<file path="config.mk">
export PLATFORM = asap7
export DESIGN_NAME = booth_mult_share_arbiter
export DESIGN_NICKNAME = d
export VERILOG_FILES = /design/src/rtl/booth_mult_share_arbiter.sv
export SDC_FILE = /design/constraint.sdc
export NUM_CORES = 1
export LEC_CHECK = 0
export BUFFER_PORTS_ARGS = -buffer_cell BUFx2_ASAP7_75t_R
export CAP_MARGIN = 20
export CORE_ASPECT_RATIO = 1.1
export CORE_UTILIZATION = 30
export CORNER = TC
export CTS_CLUSTER_DIAMETER = 5
export DETAILED_ROUTE_END_ITERATION = 8
export GPL_TIMING_DRIVEN = 0
export PLACE_DENSITY = 0.51
export SLEW_MARGIN = 20
export SYNTH_ARGS = -nofsm -noshare
export SYNTH_HDL_FRONTEND = slang
export SYNTH_SLANG_ARGS = --single-unit
</file>
<file path="constraint.sdc">
# times in ps, capacitances in fF
create_clock -name clk -period 490 [get_ports clk]
set_input_delay 147 -clock clk [delete_from_list [all_inputs] [get_ports clk]]
set_output_delay 147 -clock clk [all_outputs]
set_load 2 [all_outputs]
</file>
<file path="src/rtl/booth_mult_share_arbiter.sv">
// Round-robin front end sharing one external pipelined 16x16 signed multiplier between
// NUM_REQ requesters, with a tag pipe that follows the multiplier and a credit-gated response FIFO.
module booth_mult_share_arbiter #(
    parameter int unsigned NUM_REQ     = 4,
    parameter int unsigned ID_W        = 2,
    parameter int unsigned MUL_LATENCY = 2,
    parameter int unsigned RESP_DEPTH  = 4
) (
    input  logic                    clk,
    input  logic                    rst,
    input  logic [NUM_REQ-1:0]      req_valid,
    output logic [NUM_REQ-1:0]      req_ready,
    input  logic [NUM_REQ*16-1:0]   req_a,
    input  logic [NUM_REQ*16-1:0]   req_b,
    output logic                    resp_valid,
    input  logic                    resp_ready,
    output logic [31:0]             resp_product,
    output logic [ID_W-1:0]         resp_id,
    output logic                    mul_rst_n,
    output logic [15:0]             mul_a,
    output logic [15:0]             mul_b,
    input  logic [31:0]             mul_product
);

    localparam int unsigned PTR_W = (RESP_DEPTH > 1) ? $clog2(RESP_DEPTH) : 1;
    localparam int unsigned CNT_W = PTR_W + 1;
    localparam int unsigned OCC_W = $clog2(RESP_DEPTH + MUL_LATENCY + 1) + 1;

    logic [ID_W-1:0]        rr_ptr;
    logic                   gnt_found;
    logic [ID_W-1:0]        gnt_id;
    logic [ID_W-1:0]        cand;
    logic                   issue_ok;
    logic                   hs;

    logic [15:0]            a_arr [NUM_REQ];
    logic [15:0]            b_arr [NUM_REQ];
    logic [15:0]            op_a_q;
    logic [15:0]            op_b_q;

    logic [MUL_LATENCY-1:0] tag_v;
    logic [ID_W-1:0]        tag_id [MUL_LATENCY];
    logic [OCC_W-1:0]       inflight;
    logic [OCC_W-1:0]       occ;

    logic [31:0]            prod_mem [RESP_DEPTH];
    logic [ID_W-1:0]        id_mem   [RESP_DEPTH];
    logic [PTR_W-1:0]       wr_ptr;
    logic [PTR_W-1:0]       rd_ptr;
    logic [CNT_W-1:0]       fifo_cnt;
    logic                   push;
    logic                   pop;

    for (genvar i = 0; i < NUM_REQ; i++) begin : g_unpack
        assign a_arr[i] = req_a[16*i +: 16];
        assign b_arr[i] = req_b[16*i +: 16];
    end

    // Credits: buffered plus in-flight results must stay below the FIFO depth.
    always_comb begin
        inflight = '0;
        for (int unsigned k = 0; k < MUL_LATENCY; k++) begin
            inflight = inflight + OCC_W'(tag_v[k]);
        end
        occ      = OCC_W'(fifo_cnt) + inflight;
        issue_ok = mul_rst_n && (occ < OCC_W'(RESP_DEPTH));
    end

    // Round-robin search starting at rr_ptr.
    always_comb begin
        gnt_found = 1'b0;
        gnt_id    = '0;
        cand      = '0;
        for (int unsigned k = 0; k < NUM_REQ; k++) begin
            cand = ID_W'((32'(rr_ptr) + k) % NUM_REQ);
            if (!gnt_found && issue_ok && req_valid[cand]) begin
                gnt_found = 1'b1;
                gnt_id    = cand;
            end
        end
    end

    assign hs        = gnt_found;
    assign req_ready = gnt_found ? (NUM_REQ'(1) << gnt_id) : '0;
    assign mul_a     = gnt_found ? a_arr[gnt_id] : op_a_q;
    assign mul_b     = gnt_found ? b_arr[gnt_id] : op_b_q;

    assign push       = tag_v[MUL_LATENCY-1];
    assign resp_valid = (fifo_cnt != '0);
    assign pop        = resp_valid && resp_ready;
    assign resp_product = resp_valid ? prod_mem[rd_ptr] : '0;
    assign resp_id      = resp_valid ? id_mem[rd_ptr]   : '0;

    // Control state: pointer, operand hold, tag pipe, FIFO pointers, multiplier reset.
    always_ff @(posedge clk or posedge rst) begin
        if (rst) begin
            rr_ptr    <= '0;
            op_a_q    <= '0;
            op_b_q    <= '0;
            mul_rst_n <= 1'b0;
            tag_v     <= '0;
            for (int unsigned k = 0; k < MUL_LATENCY; k++) begin
                tag_id[k] <= '0;
            end
            wr_ptr    <= '0;
            rd_ptr    <= '0;
            fifo_cnt  <= '0;
        end else begin
            mul_rst_n <= 1'b1;
            if (hs) begin
                rr_ptr <= (gnt_id == ID_W'(NUM_REQ - 1)) ? '0 : gnt_id + ID_W'(1);
                op_a_q <= a_arr[gnt_id];
                op_b_q <= b_arr[gnt_id];
            end
            tag_v[0]  <= hs;
            tag_id[0] <= gnt_id;
            for (int unsigned k = 1; k < MUL_LATENCY; k++) begin
                tag_v[k]  <= tag_v[k-1];
                tag_id[k] <= tag_id[k-1];
            end
            if (push) begin
                wr_ptr <= wr_ptr + PTR_W'(1);
            end
            if (pop) begin
                rd_ptr <= rd_ptr + PTR_W'(1);
            end
            case ({push, pop})
                2'b10:   fifo_cnt <= fifo_cnt + CNT_W'(1);
                2'b01:   fifo_cnt <= fifo_cnt - CNT_W'(1);
                default: fifo_cnt <= fifo_cnt;
            endcase
        end
    end

    // Payload storage needs no reset; the head is masked while the FIFO is empty.
    always_ff @(posedge clk) begin
        if (push) begin
            prod_mem[wr_ptr] <= mul_product;
            id_mem[wr_ptr]   <= tag_id[MUL_LATENCY-1];
        end
    end

endmodule
</file>
==> impl_metrics.tcl, run 1 <==
set metrics [dict create \
    ys_ff_latch 184 \
    vias_per_cell 6.75 \
    syn_inst 1082 \
    overflow 0 \
    wl_per_cell_um 2.43 \
    synth_seq_area_share_pct 42.1 \
    cts-htree-levels 4 \
    status "complete, but fails checks" \
    area_delta_synth_final_pct 29.7 \
    leakagePower_nw 150 \
    power_density_nw_per_um2 17400 \
    port_buffers 238 \
    netlist-cell-type-count 32 \
    layout-drive-gt1-share_pct 39.7 \
    die_y_um 24.4 \
    crit_path_frequent_cell "BUFx12f" \
    io_pins 239 \
    min_to "tag_id[1]$_DFF_PP0_" \
    cts_tree "built" \
    arrival_ps 413 \
    synth_area_leader_cell "DFFHQNx1" \
    antenna_cells 0 \
    worst_r2r_path_depth 12 \
    hpwl_um 2870 \
    holdBufCountCts 0 \
    path_delay_family "buffers and inverters" \
    cp_max_fo 6 \
    violations "negative setup slack" \
    setup_slack_ps -69.8 \
    min_from "tag_id[3]$_DFF_PP0_" \
    initial_core_util_pct 30.5 \
    critPathCaptureType "output port" \
    ys_top_cells_by_area "DFFHQNx1 29%, DFFASRHQNx1 13%, AO21x1 12%" \
    first_global_vias 9926 \
    worst-path-buf-inv 6 \
    grt_use_total_pct 8.45 \
    coreArea_um2 451 \
    syn-cell-area_um2 137 \
    ant_nets 0 \
    core.rowCount 82 \
    final_nets 1585 \
    crit_chain "BUFx2 > INVx3 > OR4x1 > AND4x2 > NAND2x2 > BUFx6f > BUFx12f > BUFx12f > AO21x1 > AO221x1 > BUFx3" \
    synth_top_area_share_pct 28.9 \
    slew_headroom_pct 78.1 \
    grt_first_pass_wirelength_um 5710 \
    worst_ir_drop_vdd_uv 5270 \
    clkTransAtPathRegs_ps 13 \
    worst_pin_slew_ps 70.2 \
    clk_latency_ps 79 \
    hold_viol_final 0 \
    dr.pass1.iters 4 \
    post-route-util_pct 39.5 \
    post-route-drc-count 0 \
    maxCapViolCount 0 \
    reg2reg_to "rr_ptr[1]$_DFFE_PP0P_" \
    hold_path_class "reg2reg" \
    cts_buffer_depth 2 \
    cpMaxStageDelayCell "AND4x2" \
    dieWidth_um 22.4 \
    numCtsBuffers 17 \
    worstPathRequired_ps 343 \
    post-route-period-util_pct 114 \
    r2r_start "tag_v[0]$_DFF_PP0_" \
    critical_path.max_stage_delay_ps 48 \
    design.die.area_um2 547 \
    r2r_slack_ps 127 \
    hold_slack_ps 47.6 \
    path_class "in2out" \
    clock_skew_ps 5.18 \
    place_congestion 0.564 \
    layout_min_cycle_time_ps 560 \
    rsz0062_at_grt "yes" \
    fmax_mhz 1790 \
    vias 10800 \
    setup.worst_path.start_class "input port" \
    hold_depth 1 \
    finalSetupViolCount 36 \
    drv_slew 0 \
    yosysWarnings 1 \
    root_buffer "BUFx8" \
    wl_um 3870 \
    cts.sinks 184 \
    drt_iter0_markers 209 \
    synth_area_per_cell_um2 0.127 \
    grt_max_degree 25 \
]
## cells in the final DEF, fill, tap and decap left out, drive strengths merged, types with 33 or more instances in the layout
cell type  count
AND3          76
DFFASRHQN     48
OA211         83
NOR2         152
NAND2         80
BUF          389
INV          111
TIEHI         49
AO21         183
OA21          57
AO221         33
DFFHQN       136
## sequential cells by signal, summed over array words and instances (netlist names)
signal and cells:
id_mem 8, op_b_q 16, rd_ptr 2, op_a_q 16, prod_mem 128, fifo_cnt 3, wr_ptr 2, mul_rst_n 1
rr_ptr 2, tag_id 4, tag_v 2
## cell type report
class	count	area, um2
plain buffers	91	10.2
tie cells	49	2.14
clock buffers	26	7.09
inverters	107	4.86
repair buffers	272	22.9
fillers	2317	273
flip-flops and latches	184	57.9
clock inverters	5	0.729
multi-input cells	696	67.7
well taps	164	4.78
## per-stage QoR
| step | total power [mW] | std cells | setup slack [ps] | setup TNS [ps] | cell area (um2) |
|---|---|---|---|---|---|
| final | 3.10 | 1594 | -69.8 | -2181 | 178 |
| after global routing | 3.22 | 1594 | -78.1 | -2568 | 178 |
| after CTS | 3.08 | 1579 | -67.9 | -2221 | 176 |
| after detailed placement | 2.49 | 1534 | -81.2 | -2573 | 164 |
| after global placement | 2.49 | 1532 | -80.9 | -2568 | 164 |
| after floorplan | 2.15 | 1130 | -15.1 | -197 | 142 |
## worst max-delay path by stage
| stage | startpoint | end | slack [ps] | cells after the start |
|---|---|---|---|---|
| final | req_valid[2] | mul_a[14] | -70 | 11 |
| after global routing | rr_ptr[0]$_DFFE_PP0P_ | mul_a[12] | -78 | 10 |
| after CTS | rr_ptr[0]$_DFFE_PP0P_ | mul_a[12] | -68 | 10 |
| after detailed placement | req_valid[0] | mul_a[10] | -81 | 10 |
| after global placement | req_valid[0] | mul_a[12] | -81 | 10 |
| after floorplan | req_valid[3] | mul_a[12] | -15 | 8 |
## timing repair
item                                    4_1_cts  5_1_grt
cloned                                        5        3
setup buffers                                10       14
gates resized for setup                      78       42
endpoints found under the setup margin       66       66
pin swaps                                    10       17
## cell usage after synthesis
master and instances:
AO21x1 183, NOR2x1 152, DFFHQNx1 136, INVx1 107, OA211x2 83, BUFx2 79
NAND2x1 79, AND3x1 76, OA21x2 57, DFFASRHQNx1 48, AO221x1 23, AO221x2 10
BUFx3 10, BUFx6f 5, OAI21x1 5, OR3x1 5, AND2x2 4, XNOR2x2 4
OR4x1 3, AND4x1 1, AND4x2 1, AO22x1 1, AO32x1 1, AO33x2 1
AOI21x1 1, AOI221x1 1, MAJx2 1, NAND2x2 1, NAND3x1 1, OA31x2 1
TIEHIx1 1, XOR2x2 1
## cells by family (layout without fill, tap and decap cells)
| logic type | after synthesis | in the layout | synth area share [%] |
|---|---|---|---|
| AOI/OAI and AO/OA | 367 | 367 | 27.7 |
| xor gates and xnor gates | 5 | 5 | 0.584 |
| adders and majority gates | 1 | 1 | 0.0956 |
| buffers and inverters | 201 | 501 | 8.77 |
| DFF | 184 | 184 | 42.1 |
| other | 1 | 49 | 0.0319 |
| and+or+nand+nor | 323 | 323 | 20.7 |
## where the power goes
part           internal, mW  switching [mW]  total, mW
logic                 0.886           0.761       1.65
registers             0.813           0.141      0.954
clock network         0.310           0.190      0.500
total                  2.01            1.09       3.10
## metal layers
layer  up-vias  global-route usage, %  wire, um
M7           -                      0         0
M2        5859                   18.4      1540
M5           0                   2.23        98
M3         534                   16.1      1790
M4          79                   4.72       439
M6           0                      0         0
M1        4295                      -         -
No activity file was read; power rests on OpenSTA's default activity.
==> run 2, diff against run 1 <==
--- a/config.mk
+++ b/config.mk
@@ -7,3 +7,2 @@
 export LEC_CHECK = 0
-export BUFFER_PORTS_ARGS = -buffer_cell BUFx2_ASAP7_75t_R
 export CAP_MARGIN = 20
@@ -14,4 +13,5 @@
 export DETAILED_ROUTE_END_ITERATION = 8
+export DONT_BUFFER_PORTS = 1
 export GPL_TIMING_DRIVEN = 0
-export PLACE_DENSITY = 0.51
+export PLACE_DENSITY = 0.46
 export SLEW_MARGIN = 20
==> constraint.sdc (replaced) <==
# times in ps, capacitances in fF
create_clock -name clk -period 490 [get_ports clk]
set_input_delay 98 -clock clk [delete_from_list [all_inputs] [get_ports clk]]
set_output_delay 98 -clock clk [all_outputs]
set_load 2 [all_outputs]
==> impl_metrics.tcl, run 2 (synthesis results as in run 1) <==
set metrics [dict create \
    drt_iter0_markers 185 \
    worst_pin_slew_ps 70.5 \
    initial_core_util_pct 30.5 \
    critPathCaptureType "output port" \
    setup_tns_ps -23.8 \
    status "complete, but fails checks" \
    post-route-period-util_pct 101 \
    wl_per_cell_um 2.78 \
    setup_slack_ps -3.91 \
    critical_path.max_stage_delay_ps 58 \
    hold_viol_final 0 \
    cts_tree "built" \
    die_y_um 24.4 \
    io_pins 239 \
    wl_um 3750 \
    clk_latency_ps 82 \
    largest_reg_flops 128 \
    coreArea_um2 451 \
    post-route-util_pct 34.7 \
    cts_buffer_depth 2 \
    finalSetupViolCount 15 \
    cts-htree-levels 4 \
    vias_per_cell 7.28 \
    clock_skew_ps 6.61 \
    root_buffer "BUFx8" \
    clkTransAtPathRegs_ps 14 \
    layout_min_cycle_time_ps 494 \
    grt_first_pass_wirelength_um 5470 \
    post-route-drc-count 0 \
    violations "negative setup slack" \
    maxCapViolCount 0 \
    path_delay_family "compound AO/OA/AOI/OAI gates" \
    vias 9819 \
    area_delta_synth_final_pct 14.0 \
    startpoint "rr_ptr[1]$_DFFE_PP0P_" \
    overflow 0 \
    hpwl_um 2740 \
    core.rowCount 82 \
    dr.pass1.iters 4 \
    regArea_um2 57.9 \
    cp_max_fo 8 \
    path_class "reg2out" \
    final_nets 1338 \
    cpMaxStageDelayCell "DFFASRHQNx1" \
    multi_input_area_um2 67.8 \
    regMostFlops "prod_mem" \
    ant_nets 0 \
    crit_path_frequent_cell "BUFx6f" \
    grt_max_degree 24 \
    layout-drive-gt1-share_pct 27.3 \
    slew_headroom_pct 78.0 \
    place_congestion 0.586 \
    port_buffers 0 \
    arrival_ps 396 \
    holdBufCountCts 0 \
    worst_ir_drop_vdd_uv 5600 \
    worst-path-buf-inv 4 \
    leakagePower_nw 123 \
    layout.cells.most_common "AO21x1" \
    r2r_start "rr_ptr[1]$_DFFE_PP0P_" \
    worstPathRequired_ps 392 \
    antenna_cells 0 \
    layout_common_cells "183 x AO21x1, 149 x NOR2x1, 136 x DFFHQNx1, 105 x INVx1, 83 x OA211x2" \
    drv_slew 0 \
    design.die.area_um2 547 \
    cts.sinks 184 \
    power_density_nw_per_um2 18200 \
    numCtsBuffers 17 \
    grt_use_total_pct 8.32 \
    hold_path_class "in2async" \
    finalPower_mw 2.85 \
    dieWidth_um 22.4 \
    first_global_vias 9096 \
    fillers 2151 \
    rsz0062_at_grt "yes" \
    crit_chain "BUFx6f > BUFx6f > NOR2x2 > AO33x2 > AO32x1 > BUFx6f > BUFx3 > OA211x2 > AO221x2" \
    fmax_mhz 2020 \
    setup.worst_path.start_class "flop" \
    top_regs "prod_mem x128, op_a_q x16, op_b_q x16" \
]
[run 2: cell count changes in the layout (fill, tap and decap cells not counted), moves of 2 or more]
cell,previous run,this run
BUFx4f,8,5
BUFx3,52,22
INVx3,3,0
BUFx2,257,75
BUFx6f,36,13
BUFx12f,13,4
AND2x4,2,0
AND2x2,2,4
AO221x1,22,19
INVx1,102,105
AO221x2,11,14
[run 2: per-stage QoR]
stage / setup WS, ps / cell area (um2) / hold slack (ps) / std cells
4_1_cts: -13.1 / 155 / 3.03 / 1341
3_3_place_gp: 36.1 / 144 / 47.8 / 1294
5_1_grt: -20.0 / 156 / 2.74 / 1348
3_5_place_dp: 36.8 / 145 / 47.6 / 1296
2_1_floorplan: 68.1 / 139 / 46.6 / 1130
6_report: -3.91 / 156 / 8.27 / 1348
[run 2: final timing paths]
check	endpoint	slack, ps	depth (start not counted)
max	mul_a[2]	-4	9
min	op_a_q[6]$_DFF_PP0_	8	1
max reg2reg	op_b_q[13]$_DFF_PP0_	151	10
min reg2reg	tag_id[1]$_DFF_PP0_	47	1
max in group asynchronous	rr_ptr[1]$_DFFE_PP0P_	381	3
min in group clk	prod_mem[2][9]$_DFFE_PP_	18	1
[run 2: repair_timing]
item                                    in CTS  in global routing
endpoints found under the hold margin        0                  0
pin swaps                                    6                  6
endpoints found under the setup margin      34                 33
setup buffers                               10                  8
cloned                                       3                  1
resized for setup                           23                 23
[run 2: metal layers]
layer  track usage [%]  share of wire (%)  vias to the layer above  routed length [um]
M7                   0                  0                        -                   0
M6                   0              0.027                        0                   1
M5                2.65                3.7                        2                 138
M4                5.02                 12                      104                 439
M3                16.3                 47                      577                1750
M2                16.9                 38                     5334                1420
M1                   -                  -                     3802                   -
[run 2: area by class of cell]
type                    instances  area share [%]
repair buffers                 23            1.67
inverters                     107            3.01
multi-input cells             696            43.3
plain buffers                  93            5.36
well taps                     164            3.06
tie cells                      49            1.37
clock inverters                 7           0.755
flip-flops and latches        184            37.0
clock buffers                  25            4.52
[run 2: power by group]
group	switching (mW)	internal [mW]	leakage, nW
sequential	0.144	0.812	39.3
clock	0.200	0.315	12.1
combinational	0.697	0.681	72.0
total	1.04	1.81	123
